==> src/rtl/ext_pkg.sv <==
`default_nettype none
// ============================================================================
// Module      : ext_pkg
// Description : Shared extension-mode encodings for the ID/EX immediate path.
// Revision    : 1.0 - initial release
// ============================================================================
package ext_pkg;

    localparam int EXT_OP_W = 3;

    localparam logic [EXT_OP_W-1:0] EXT_ZERO   = 3'd0;
    localparam logic [EXT_OP_W-1:0] EXT_SIGN   = 3'd1;
    localparam logic [EXT_OP_W-1:0] EXT_UPPER  = 3'd2;
    localparam logic [EXT_OP_W-1:0] EXT_BRANCH = 3'd3;
    localparam logic [EXT_OP_W-1:0] EXT_SHAMT  = 3'd4;

    // shamt occupies imm[10:6] in R-type encodings
    localparam int SHAMT_LSB = 6;
    localparam int SHAMT_W   = 5;

    function automatic logic is_reserved(input logic [EXT_OP_W-1:0] op);
        return (op > EXT_SHAMT);
    endfunction

endpackage
`default_nettype wire

==> src/rtl/imm_ext_core.sv <==
`default_nettype none
// ============================================================================
// Module      : imm_ext_core
// Description : Combinational immediate extender, five modes plus error tag.
// Revision    : 1.0 - initial release
// ============================================================================
module imm_ext_core
    import ext_pkg::*;
#(
    parameter int DATA_W = 32,
    parameter int IMM_W  = 16
) (
    input  logic [IMM_W-1:0]    imm,
    input  logic [EXT_OP_W-1:0] ext_op,
    output logic [DATA_W-1:0]   data,
    output logic                err
);

    logic [DATA_W-1:0] w_zext;
    logic [DATA_W-1:0] w_sext;
    logic [DATA_W-1:0] w_upper;
    logic [DATA_W-1:0] w_shamt;

    assign w_zext  = {{(DATA_W-IMM_W){1'b0}}, imm};
    assign w_sext  = {{(DATA_W-IMM_W){imm[IMM_W-1]}}, imm};
    assign w_upper = {imm, {(DATA_W-IMM_W){1'b0}}};
    assign w_shamt = {{(DATA_W-SHAMT_W){1'b0}}, imm[SHAMT_LSB+SHAMT_W-1:SHAMT_LSB]};

    always_comb begin
        data = '0;
        err  = is_reserved(ext_op);
        case (ext_op)
            EXT_ZERO:   data = w_zext;
            EXT_SIGN:   data = w_sext;
            EXT_UPPER:  data = w_upper;
            // bits pushed past the MSB are intentionally lost
            EXT_BRANCH: data = w_sext << 2;
            EXT_SHAMT:  data = w_shamt;
            default:    data = '0;
        endcase
    end

endmodule
`default_nettype wire

==> src/rtl/imm_ext_pipe.sv <==
`default_nettype none
// ============================================================================
// Module      : imm_ext_pipe
// Description : Registered immediate extension with a two-entry skid buffer.
// Revision    : 1.0 - initial release
// ============================================================================
module imm_ext_pipe
    import ext_pkg::*;
#(
    parameter int DATA_W = 32,
    parameter int IMM_W  = 16
) (
    input  logic                clk,
    input  logic                reset,
    input  logic                flush,
    input  logic                in_valid,
    output logic                in_ready,
    input  logic [IMM_W-1:0]    imm,
    input  logic [EXT_OP_W-1:0] ext_op,
    output logic                out_valid,
    input  logic                out_ready,
    output logic [DATA_W-1:0]   out_data,
    output logic                out_err
);

    logic [DATA_W-1:0] w_ext_data;
    logic              w_ext_err;
    logic              w_xfer_in;
    logic              w_xfer_out;
    logic              w_main_load;

    logic              r_main_valid;
    logic [DATA_W-1:0] r_main_data;
    logic              r_main_err;
    logic              r_skid_valid;
    logic [DATA_W-1:0] r_skid_data;
    logic              r_skid_err;

    imm_ext_core #(
        .DATA_W (DATA_W),
        .IMM_W  (IMM_W)
    ) u_core (
        .imm    (imm),
        .ext_op (ext_op),
        .data   (w_ext_data),
        .err    (w_ext_err)
    );

    assign w_xfer_in   = in_valid & ~r_skid_valid;
    assign w_xfer_out  = r_main_valid & out_ready;
    // main is free this cycle when empty or being consumed
    assign w_main_load = w_xfer_out | ~r_main_valid;

    always_ff @(posedge clk or posedge reset) begin
        if (reset) begin
            r_main_valid <= 1'b0;
            r_main_data  <= '0;
            r_main_err   <= 1'b0;
            r_skid_valid <= 1'b0;
            r_skid_data  <= '0;
            r_skid_err   <= 1'b0;
        end else if (flush) begin
            r_main_valid <= 1'b0;
            r_skid_valid <= 1'b0;
        end else if (w_main_load) begin
            if (r_skid_valid) begin
                // skid full implies in_ready low, so no new beat competes here
                r_main_valid <= 1'b1;
                r_main_data  <= r_skid_data;
                r_main_err   <= r_skid_err;
                r_skid_valid <= 1'b0;
            end else begin
                r_main_valid <= w_xfer_in;
                if (w_xfer_in) begin
                    r_main_data <= w_ext_data;
                    r_main_err  <= w_ext_err;
                end
            end
        end else if (w_xfer_in) begin
            r_skid_valid <= 1'b1;
            r_skid_data  <= w_ext_data;
            r_skid_err   <= w_ext_err;
        end
    end

    assign in_ready  = ~r_skid_valid;
    assign out_valid = r_main_valid;
    assign out_data  = r_main_data;
    assign out_err   = r_main_err;

endmodule
`default_nettype wire

==> config.mk <==
export PLATFORM = asap7
export DESIGN_NAME = imm_ext_pipe
export DESIGN_NICKNAME = d
export VERILOG_FILES = /design/src/rtl/ext_pkg.sv /design/src/rtl/imm_ext_core.sv /design/src/rtl/imm_ext_pipe.sv
export SDC_FILE = /design/constraint.sdc
export NUM_CORES = 1
export LEC_CHECK = 0
export ABC_AREA = 1
export CAP_MARGIN = 10
export CORE_MARGIN = 1
export CORE_UTILIZATION = 30
export CORNER = WC
export CTS_CLUSTER_SIZE = 20
export DETAILED_ROUTE_END_ITERATION = 16
export DONT_BUFFER_PORTS = 1
export PLACE_DENSITY = 0.49
export RECOVER_POWER = 25
export SYNTH_ARGS = -nofsm -noshare
export SYNTH_HDL_FRONTEND = slang
export SYNTH_SLANG_ARGS = --single-unit
export TNS_END_PERCENT = 5
==> constraint.sdc <==
# times in ps, capacitances in fF
create_clock -name clk -period 410 [get_ports clk]
set_input_delay 82 -clock clk [delete_from_list [all_inputs] [get_ports clk]]
set_output_delay 82 -clock clk [all_outputs]
set_load 3 [all_outputs]
# Word level (Yosys, flattened, before mapping)
# Cells that the tools add are included.
# totals
reg_bits	68
input_bits	24
elab_cells	35
# classes
magnitude_cmp	1
n_eq_ne	4
n_mux	11
n_bitwise	7
n_reduce_logical	6
# op_table
op	n
32-bit one-hot mux with 5 select lines	1
32-bit two-way mux	2
1-bit two-way mux	8
3-bit by 2-bit == test with 1-bit output (second input constant)	2
3-bit AND reduction	2
1-bit NOT	4
2-bit nonzero test	2
3-bit by 1-bit == test with 1-bit output (second input constant)	1
3-bit == test (second input constant)	1
3-bit > comparator (second input constant)	1
3-bit zero test	1
3-bit nonzero test	1
1-bit bitwise AND	2
1-bit bitwise OR	1

# Depth between registers and ports, before layout
# Gate-level depths: netlist of run 1.
# depth
word_depth	5
depth_mapped	7
mapped_depth_nobuf	7

# Hierarchy
# Synthesis of run 1 repeated with hierarchy kept, for this count alone.
# hier_totals
hier_cells	490
hier_area_um2	67.520
# modules_own_cells
module	instances	cells_per_inst	area_per_inst_um2	seq_area_each_um2
imm_ext_pipe	1	411	58.510	25.777
imm_ext_core	1	79	9.010	0.000

# Worst setup path after synthesis of run 1
# No wires, ideal clock.
# synth_path
path_kind	reg-to-reg
startpoint	register r_skid_valid
endpoint	register r_main_data[16], in the netlist out_data[16]
arrival_time_ps	337.5
t_required_ps	372.9
slack_ps	35.4
path_stages_with_launch	8
n_path_buf	1
path_cell_list	DFFASRHQNx1 INVx2 OAI21x1 NOR2x2 INVx3 BUFx4f AO21x1 OAI21x1
# synth_between
elab_chain_cells	4
# synth_rtl
element	line	source
start, declared	imm_ext_pipe.sv:35	logic r_skid_valid;
start signal, assigned	imm_ext_pipe.sv:59	r_skid_valid <= 1'b0;
start signal, assigned	imm_ext_pipe.sv:64	r_skid_valid <= 1'b0;
start signal, assigned	imm_ext_pipe.sv:71	r_skid_valid <= 1'b0;
1-bit NOT	imm_ext_pipe.sv:49	assign w_xfer_in = in_valid & ~r_skid_valid;
1-bit bitwise AND	imm_ext_pipe.sv:49	
2-bit nonzero test (no line)	n/a	
3-bit AND reduction (no line)	n/a	
end signal, assigned	imm_ext_pipe.sv:69	r_main_data <= r_skid_data;
end signal, assigned	imm_ext_pipe.sv:75	r_main_data <= w_ext_data;
end, declared	imm_ext_pipe.sv:33	logic [DATA_W-1:0] r_main_data;
# Several ways; a longest one is shown, not always the timed one.
# A chain may end at the register's enable or synchronous reset.

# Worst setup path after layout of run 1
# layout_path
startpoint	register r_skid_valid
endpoint	output in_ready
# layout_between
elab_chain_cells	1
# layout_rtl
element	line	source
1-bit NOT	imm_ext_pipe.sv:86	assign in_ready = ~r_skid_valid;
end, declared	imm_ext_pipe.sv:17	output logic in_ready,
# No other way between the ends.

==> impl_metrics.py, run 1 <==
metrics = {
    "placement": {
        "post-dp-hpwl_um": 861,
        "dpl_cell_area_sq_um": 61.6,
        "io_buffers": 0,
        "place.gp.congestion": 0.530,
        "dp.cells": 563,
    },
    "timing": {
        "fmax_mhz": 2600,
        "fin_setup_tns_ps": 0,
        "setup_violations": 0,
        "hold_slack_ps": 14.1,
        "drv_slew": 33,
        "fin_crit_ps": 385,
        "fin_crit_sh_pct": 93.8,
        "maxSlewHeadroom_pct": -39.8,
        "finalClockSkew_ps": 5.83,
        "grt_setup_unrepaired": "false",
        "worstMarginPinSlew_ps": 447,
        "hold_viol_final": 0,
    },
    "clock_tree": {
        "insertion_delay_ps": 93,
        "cts_max_path_buffers": 2,
        "cts_tree": "done",
        "root_buffer": "BUFx4",
        "clkTransAtPathRegs_ps": 31,
        "clock_sinks": 68,
        "h-tree-depth": 3,
        "cts_setup_buffers": 0,
        "numCtsBuffers": 9,
    },
    "grt": {
        "grtUsageTotal_pct": 6.20,
        "first_global_vias": 3409,
        "grt_max_degree": 40,
        "grt_pass1_wl_mm": 1.90,
        "gr-total-overflow": 0,
    },
    "logic_synthesis": {
        "avgSynthCellArea_sq_um": 0.140,
        "yosysWarnings": 1,
        "synth_area_leaders": "DFFASRHQNx1 (45%), NAND2x1 (9.0%), OA21x2 (7.5%), AO21x1 (6.7%), OAI21x1 (5.9%)",
        "post-synth-top-count-cell": "DFFASRHQNx1",
        "ys_top_cells_by_count": "DFFASRHQNx1 (68), NAND2x1 (59), INVx1 (46)",
        "synth_comb_area_leader": "compound AO/OA/AOI/OAI gates",
        "ys_ff_latch": 68,
        "synth.distinct_cells": 31,
        "ys_seq_area_share_pct": 45.1,
        "synthFlopType": "DFFASRHQNx1",
        "synth_xor_area_share_pct": 0,
        "synth-compound-area-share_pct": 25.1,
        "yosys.area.top_type_share_pct": 45.1,
        "yosysTopAreaCell": "DFFASRHQNx1",
        "netlist_area_sq_um": 57.2,
        "syn_inst": 409,
        "synthSimpleGateAreaFrac_pct": 20.9,
        "synth-adder-area-share_pct": 0,
        "synthArstFlopShare_pct": 100,
    },
    "power_and_ir_drop": {
        "p_leak_uw": 0.554,
        "power_density_mw_per_mm2": 6760,
        "total_power_uw": 430,
        "vdd_ir_drop_max_mv": 1.67,
    },
    "detailed_routing": {
        "ant_nets": 0,
        "wl_m3_um": 545,
        "drc": 0,
        "vias_per_cell": 6.23,
        "vias": 3634,
        "m2_length_um": 486,
        "routedWlPerCell_um": 2.04,
        "wl_m4_um": 119,
        "wirelength_mm": 1.19,
        "firstDrtPassIters": 4,
        "drtIter0Drc": 73,
    },
    "cells_and_area": {
        "drive_above_1_share_pct": 20.9,
        "fin_nets": 502,
        "diodes": 0,
        "fill_cells": 937,
        "postLayoutCellArea_sq_um": 63.6,
        "fin_cells": 583,
        "syn_to_final_growth_pct": 11.2,
    },
    "die": {
        "initial_core_util_pct": 30.8,
        "num_rows": 50,
        "placeableCoreArea_sq_um": 186,
        "die_area_sq_um": 250,
        "top_level_ports": 59,
        "die_h_um": 15.8,
        "die_x_um": 15.8,
    },
    "outcome": {
        "failed_checks": "max-slew violations",
        "outcome": "finished with violations",
    },
    "min_path": {
        "hp-class": "in2reg",
        "holdPathStages": 2,
        "worstHoldStart": "flush",
        "whs_endpoint": "out_valid",
    },
    "setup_path": {
        "cp_max_fo": 29,
        "cp-start-kind": "flip-flop",
        "timing.rr.start": "r_skid_valid",
        "reg2reg_depth": 6,
        "crit_required_ps": 328,
        "rrSetupSlack_ps": 26,
        "cp-end-kind": "output pin",
        "worstPathArrival_ps": 303,
        "worstSetupPathType": "reg2out",
        "rr_endpoint": "out_data[15]",
    },
    "flow_run": {
        "maxCapViolCount": 0,
    },
}
## metal layers
metal | track usage, % | part of all wire (%)
M4 | 3.74 | 10
M5 | 1.78 | 3.4
M2 | 13.7 | 41
M7 | 0 | 0
M6 | 0 | 0
M3 | 11.4 | 46
## sequential cells by signal, summed over array words and instances, names as in the netlist
signal	count
out_data	32
r_skid_data	32
out_err	1
out_valid	1
r_skid_err	1
r_skid_valid	1
## worst max path at each step
stage                  from            to  slack (ps)  cells past startpoint
3_5_place_dp   r_skid_valid  out_data[15]          30                      6
6_report       r_skid_valid      in_ready          25                      2
4_1_cts        r_skid_valid      in_ready           4                      2
5_1_grt        r_skid_valid      in_ready           6                      2
3_3_place_gp   r_skid_valid  out_data[15]          36                      6
2_1_floorplan         reset   out_data[0]          18                      1
## repair_timing
action | in CTS | in global routing
resized for setup | 0 | 2
setup endpoints to repair | 0 | 1
hold buffers | 3 | 1
hold endpoints to repair | 33 | 1
## placed cells by master (no fill, tap or decap), types with 2 or more instances in the layout
cell         count
AND2x2           9
AND3x1           3
AND3x2           2
AO21x1          44
AOI21x1         16
AOI22x1          2
BUFx2            9
BUFx3            3
BUFx4            9
BUFx6f           2
BUFx8            2
DFFASRHQNx1     68
INVx1           46
INVx2            3
INVx3            6
NAND2x1         59
NAND3x1          2
NOR2x1          35
NOR2x2           4
NOR3x1           4
OA21x2          42
OAI21x1         29
OAI22x1          4
OR2x2            2
OR3x1            2
TIEHIx1         68
## stage by stage
step                      worst slack, ps  utilization, %
after floorplan                      18.3               -
after global placement               35.8            33.2
after detailed placement             30.2            33.2
after CTS                            3.95            34.2
after global routing                 5.62            34.2
final                                25.4            34.2
## power by group
group	leakage, uW	internal (uW)	switching, uW	total (uW)
Combinational	0.362	51.8	68.7	121
Sequential	0.162	179	19.0	198
Clock	0.0298	55.7	55.2	111
## worst max-delay path, stage by stage, from the launching register on
cell and delay, ps:
DFFASRHQNx1 103, BUFx2 49, BUFx4f 58
## logic make-up after synthesis
group | after synthesis
other | 1
AND/OR/NAND/NOR | 125
AO/OA/AOI/OAI | 138
flip-flops | 68
buffers and inverters | 77
## area by class of cell
class | count | area, sq um | share of cell area (%)
Tie cell | 68 | 2.97 | 4.68
Timing Repair Buffer | 15 | 1.37 | 2.15
Multi-Input combinational cell | 263 | 26.3 | 41.4
Clock buffer | 13 | 1.55 | 2.43
Tap cell | 100 | 2.92 | 4.58
Sequential cell | 68 | 25.8 | 40.5
Clock inverter | 3 | 0.219 | 0.344
Inverter | 53 | 2.49 | 3.92
(Power assumes the default switching activity.)
==> run 2: changes to the inputs <==
==> constraint.sdc (replaced) <==
# times in ps, capacitances in fF
create_clock -name clk -period 430 [get_ports clk]
set_input_delay 86 -clock clk [delete_from_list [all_inputs] [get_ports clk]]
set_output_delay 86 -clock clk [all_outputs]
set_load 3 [all_outputs]
==> impl_metrics.py, run 2 (synthesized netlist as in run 1, its figures left out) <==
metrics = {
    "outcome": {
        "outcome": "finished with violations",
        "failed_checks": "max-slew violations",
    },
    "min_path": {
        "worstHoldStart": "ext_op[2]",
        "whs_endpoint": "r_skid_data[0]",
        "hp-class": "in2reg",
        "holdPathStages": 2,
    },
    "timing": {
        "drv_slew": 33,
        "fin_ws_ps": 38.6,
        "hold_viol_final": 0,
        "fin_crit_sh_pct": 91.0,
        "grt_setup_unrepaired": "false",
        "worstMarginPinSlew_ps": 437,
        "maxSlewHeadroom_pct": -36.4,
        "setup_violations": 0,
        "fin_crit_ps": 391,
        "finalClockSkew_ps": 5.84,
        "fmax_mhz": 2550,
        "fin_setup_tns_ps": 0,
    },
    "clock_tree": {
        "cts_hold_buffers": 2,
        "numCtsBuffers": 9,
        "ctsResizeCount": 0,
        "clkTransAtPathRegs_ps": 33,
        "cts_max_path_buffers": 2,
        "root_buffer": "BUFx4",
        "clock_sinks": 68,
        "insertion_delay_ps": 92,
        "h-tree-depth": 3,
        "cts_tree": "done",
        "cts_setup_buffers": 0,
    },
    "die": {
        "num_rows": 50,
        "placeableCoreArea_sq_um": 186,
        "die_h_um": 15.8,
        "top_level_ports": 59,
        "die_x_um": 15.8,
        "initial_core_util_pct": 30.8,
        "die_area_sq_um": 250,
    },
    "detailed_routing": {
        "routedWlPerCell_um": 2.07,
        "firstDrtPassIters": 4,
        "wl_m4_um": 115,
        "m2_length_um": 485,
        "drc": 0,
        "vias_per_cell": 6.28,
        "wl_m3_um": 546,
        "drtIter0Drc": 103,
        "vias": 3635,
        "ant_nets": 0,
        "wirelength_mm": 1.20,
    },
    "grt": {
        "first_global_vias": 3418,
        "gr-total-overflow": 0,
        "grt_max_degree": 40,
        "grtUsageTotal_pct": 6.13,
        "grt_pass1_wl_mm": 1.88,
    },
    "placement": {
        "post-dp-hpwl_um": 863,
        "pre_cts_ws_ps": 45.1,
        "io_buffers": 0,
        "place.gp.congestion": 0.526,
    },
    "setup_path": {
        "worstPathArrival_ps": 455,
        "cp-end-kind": "flip-flop",
        "worstSetupPathType": "reg2reg",
        "crit_required_ps": 494,
        "rr_endpoint": "out_data[15]",
        "rrSetupSlack_ps": 39,
        "timing.rr.start": "r_skid_valid",
        "cp-start-kind": "flip-flop",
        "reg2reg_depth": 6,
        "cp_max_fo": 33,
    },
    "power_and_ir_drop": {
        "vdd_ir_drop_max_mv": 1.70,
        "power_density_mw_per_mm2": 6460,
        "p_leak_uw": 0.549,
        "total_power_uw": 409,
    },
    "flow_run": {
        "maxCapViolCount": 0,
    },
    "cells_and_area": {
        "syn_to_final_growth_pct": 10.7,
        "diodes": 0,
        "final_cell_mix": "DFFASRHQNx1 (68), TIEHIx1 (68), NAND2x1 (59), INVx1 (46), AO21x1 (44)",
        "drive_above_1_share_pct": 20.3,
        "fin_nets": 498,
        "fill_cells": 913,
    },
}
## run 2: critical path, stage by stage (launching register included)
cell	delay, ps
DFFASRHQNx1	109
INVx2	23
OAI21x1	22
NOR2x2	23
BUFx3	83
OA21x2	58
AO21x1	28
## run 2: cell type report
class / count / area [sq um] / area share (%)
well taps: 100 / 2.92 / 4.61
inverters: 53 / 2.49 / 3.94
tie cells: 68 / 2.97 / 4.70
clock inverters: 3 / 0.219 / 0.345
clock buffers: 13 / 1.55 / 2.44
multi-input cells: 263 / 26.3 / 41.6
flip-flops and latches: 68 / 25.8 / 40.7
repair buffers: 11 / 1.06 / 1.68
## run 2: per-stage QoR
| step | utilization, % | hold slack [ps] | cells | area (sq um) |
|---|---|---|---|---|
| detailed placement | 33.1 | 80.8 | 561 | 61.5 |
| finish | 34.1 | 6.72 | 579 | 63.3 |
| global route | 34.1 | 1.20 | 579 | 63.3 |
| global placement | 33.1 | 81.0 | 561 | 61.5 |
| CTS | 34.1 | 2.35 | 579 | 63.4 |
| floorplan | - | 77.7 | 476 | 60.1 |
## run 2: report_power, final
| part | leakage [uW] | internal (uW) | switching (uW) | total [uW] |
|---|---|---|---|---|
| registers | 0.162 | 171 | 17.8 | 189 |
| clock network | 0.0298 | 53.2 | 51.8 | 105 |
| logic | 0.357 | 49.1 | 65.7 | 115 |
| total | 0.549 | 273 | 135 | 409 |
## run 2: worst max-delay path by stage
stage                       startpoint      endpoint  cells past startpoint
after floorplan                  reset   out_data[0]                      1
after global placement    r_skid_valid  out_data[15]                      6
after detailed placement  r_skid_valid  out_data[15]                      6
after CTS                 r_skid_valid  out_data[15]                      6
after global routing      r_skid_valid  out_data[15]                      6
final                     r_skid_valid  out_data[15]                      6
## run 2: routing by layer
layer / global-route usage (%) / share of wire (%)
M5: 2.20 / 4.3
M3: 11.2 / 46
M4: 3.34 / 9.6
M6: 0 / 0
M7: 0 / 0
M2: 13.6 / 40
==> run 3: changes to the inputs <==
--- a/config.mk
+++ b/config.mk
@@ -17,5 +17,7 @@
 export RECOVER_POWER = 25
 export SYNTH_ARGS = -nofsm -noshare
 export SYNTH_HDL_FRONTEND = slang
+export SYNTH_HIERARCHICAL = 1
+export SYNTH_MINIMUM_KEEP_SIZE = 0
 export SYNTH_SLANG_ARGS = --single-unit
 export TNS_END_PERCENT = 5
==> impl_metrics.py, run 3 <==
metrics = {
    "die": {
        "num_rows": 55,
        "die_h_um": 17.0,
        "initial_core_util_pct": 30.4,
        "die_x_um": 17.0,
        "placeableCoreArea_sq_um": 222,
        "die_area_sq_um": 289,
        "top_level_ports": 59,
    },
    "logic_synthesis": {
        "ys_top_cells_by_count": "OAI21x1 (101), INVx1 (76), NAND2x1 (75)",
        "yosysWarnings": 33,
        "ys_ff_latch": 68,
        "syn_inst": 490,
        "synthArstFlopShare_pct": 100,
        "post-synth-top-count-cell": "OAI21x1",
        "netlist_area_sq_um": 67.5,
        "yosysTopAreaCell": "DFFASRHQNx1",
        "synth_area_leaders": "DFFASRHQNx1 (38%), OAI21x1 (17%), NAND2x1 (9.7%), NAND3x1 (7.8%), OA21x2 (5.1%)",
        "ys_seq_area_share_pct": 38.2,
        "avgSynthCellArea_sq_um": 0.138,
        "synthFlopType": "DFFASRHQNx1",
        "synth.distinct_cells": 28,
        "yosys.area.top_type_share_pct": 38.2,
    },
    "timing": {
        "finalClockSkew_ps": 6.55,
        "worstMarginPinSlew_ps": 386,
        "maxSlewHeadroom_pct": -20.5,
        "hold_viol_final": 0,
        "drv_slew": 29,
        "fin_crit_ps": 383,
        "fmax_mhz": 2610,
        "setup_violations": 0,
        "fin_setup_tns_ps": 0,
        "grt_setup_unrepaired": "false",
        "fin_crit_sh_pct": 89.1,
    },
    "clock_tree": {
        "cts_tree": "done",
        "h-tree-depth": 3,
        "clkTransAtPathRegs_ps": 34,
        "numCtsBuffers": 9,
        "cts_max_path_buffers": 2,
        "cts_setup_buffers": 0,
        "cts_hold_buffers": 1,
        "clock_sinks": 68,
        "root_buffer": "BUFx4",
        "ctsResizeCount": 0,
        "insertion_delay_ps": 93,
    },
    "grt": {
        "first_global_vias": 3908,
        "grt_max_degree": 67,
        "grtUsageTotal_pct": 6.42,
        "gr-total-overflow": 0,
        "grt_pass1_wl_mm": 2.25,
    },
    "setup_path": {
        "cp_common_cell": "NAND2x2",
        "worstSetupPathType": "reg2reg",
        "crit_cells": 5,
        "cp-end-kind": "flip-flop",
        "reg2reg_depth": 5,
        "cp_max_fo": 33,
        "cp_slowest_cell": "DFFASRHQNx1",
        "path_delay_family": "flip-flops",
        "worstPathArrival_ps": 441,
        "crit_buf_inv": 1,
        "cp-start-kind": "flip-flop",
        "crit_required_ps": 488,
        "crit_path_max_incr_delay_ps": 116,
        "crit_chain": "NOR2x2, NAND2x2, NAND2x2, BUFx5, OAI21x1",
        "rrSetupSlack_ps": 47,
    },
    "placement": {
        "dp.cells": 638,
        "post-dp-hpwl_mm": 1.01,
        "io_buffers": 0,
        "place.gp.congestion": 0.527,
    },
    "power_and_ir_drop": {
        "p_comb_share_pct": 30.1,
        "p_leak_uw": 0.629,
        "intPower_uw": 229,
        "switching_share_pct": 36.9,
        "pwr-share-clk_pct": 30.6,
        "switchingPower_uw": 134,
        "pwr-share-seq_pct": 39.3,
        "vdd_ir_drop_max_mv": 1.08,
        "power_density_mw_per_mm2": 4980,
    },
    "detailed_routing": {
        "ant_nets": 0,
        "drc": 0,
        "firstDrtPassIters": 3,
        "vias": 4257,
        "wirelength_mm": 1.46,
        "vias_per_cell": 6.51,
        "drtIter0Drc": 69,
        "routedWlPerCell_um": 2.24,
    },
    "cells_and_area": {
        "final_cell_mix": "OAI21x1 (101), INVx1 (76), NAND2x1 (75), DFFASRHQNx1 (68), TIEHIx1 (68)",
        "drive_above_1_share_pct": 18.4,
        "syn_to_final_growth_pct": 8.03,
        "final_common_cell": "OAI21x1",
        "fin_cells": 654,
        "fin_nets": 564,
        "diodes": 0,
    },
    "flow_run": {
        "maxCapViolCount": 0,
    },
    "min_path": {
        "hp-class": "in2reg",
        "holdPathStages": 2,
    },
    "outcome": {
        "outcome": "finished with violations",
        "failed_checks": "max-slew violations",
    },
}
## run 3: cell count changes after synthesis, sizes merged, moves of 17 or more
cell / previous run / this run
NAND2: 60 / 77
NAND3: 3 / 33
AO21: 45 / 25
INV: 53 / 80
NOR2: 39 / 4
OAI21: 29 / 101
## run 3: power groups by stage
stage	combinational (uW)	sequential, uW	clock, uW
6_report	109	143	111
3_3_place_gp	110	145	0
4_1_cts	112	143	113
2_1_floorplan	104	145	0
3_5_place_dp	111	146	0
5_1_grt	117	144	118
## run 3: per-layer routing
| layer | routed length (um) | GRT usage [%] | share of wire, % | up-vias |
|---|---|---|---|---|
| M7 | 0 | 0 | 0 | - |
| M6 | 0 | 0 | 0 | 0 |
| M5 | 48 | 2.24 | 3.3 | 0 |
| M4 | 147 | 2.79 | 10 | 38 |
| M3 | 653 | 11.4 | 45 | 203 |
| M2 | 615 | 15.4 | 42 | 2419 |
| M1 | - | - | - | 1597 |
## run 3: cell families after synthesis
group	synth area share, %
other	0.0648
AO/OA/AOI/OAI	27.5
buffers and inverters	10.8
AND/OR/NAND/NOR	23.5
flip-flops	38.2
## run 3: stage by stage
| stage | util [%] | hold slack [ps] | power [uW] | cell area [sq um] | setup slack, ps |
|---|---|---|---|---|---|
| finish | 32.8 | 9.19 | 363 | 72.9 | 46.8 |
| global route | 32.8 | 2.91 | 379 | 72.9 | 38.9 |
| CTS | 32.9 | 5.98 | 367 | 73.0 | 53.4 |
| detailed placement | 32.0 | 98.7 | 257 | 71.1 | 57.7 |
| global placement | 32.0 | 98.7 | 256 | 71.1 | 60.7 |
| floorplan | - | 95.9 | 249 | 70.5 | 34.3 |
## run 3: area by class of cell
type                       instances  area, sq um
inverter                          80         3.62
tie                               68         2.97
multi-input combinational        303         34.4
timing repair buffer              10         1.14
tap                              110         3.21
sequential                        68         25.8
fill                            1081          149
clock buffer                      15         1.82
## run 3: worst register-to-register path, delay by kind of cell, from the launching register on
family,cells,stage delay (ps)
simple gates,3,117
flops,1,116
buf+inv,1,71
compound gates,1,46
## run 3: final timing paths
check                                   to            start
max                           out_data[10]        out_valid
min                           r_skid_valid            flush
max reg2reg                   out_data[10]        out_valid
min reg2reg                r_skid_data[27]  r_skid_data[27]
max in group asynchronous     out_data[10]            reset
min in group asynchronous     out_data[31]            reset
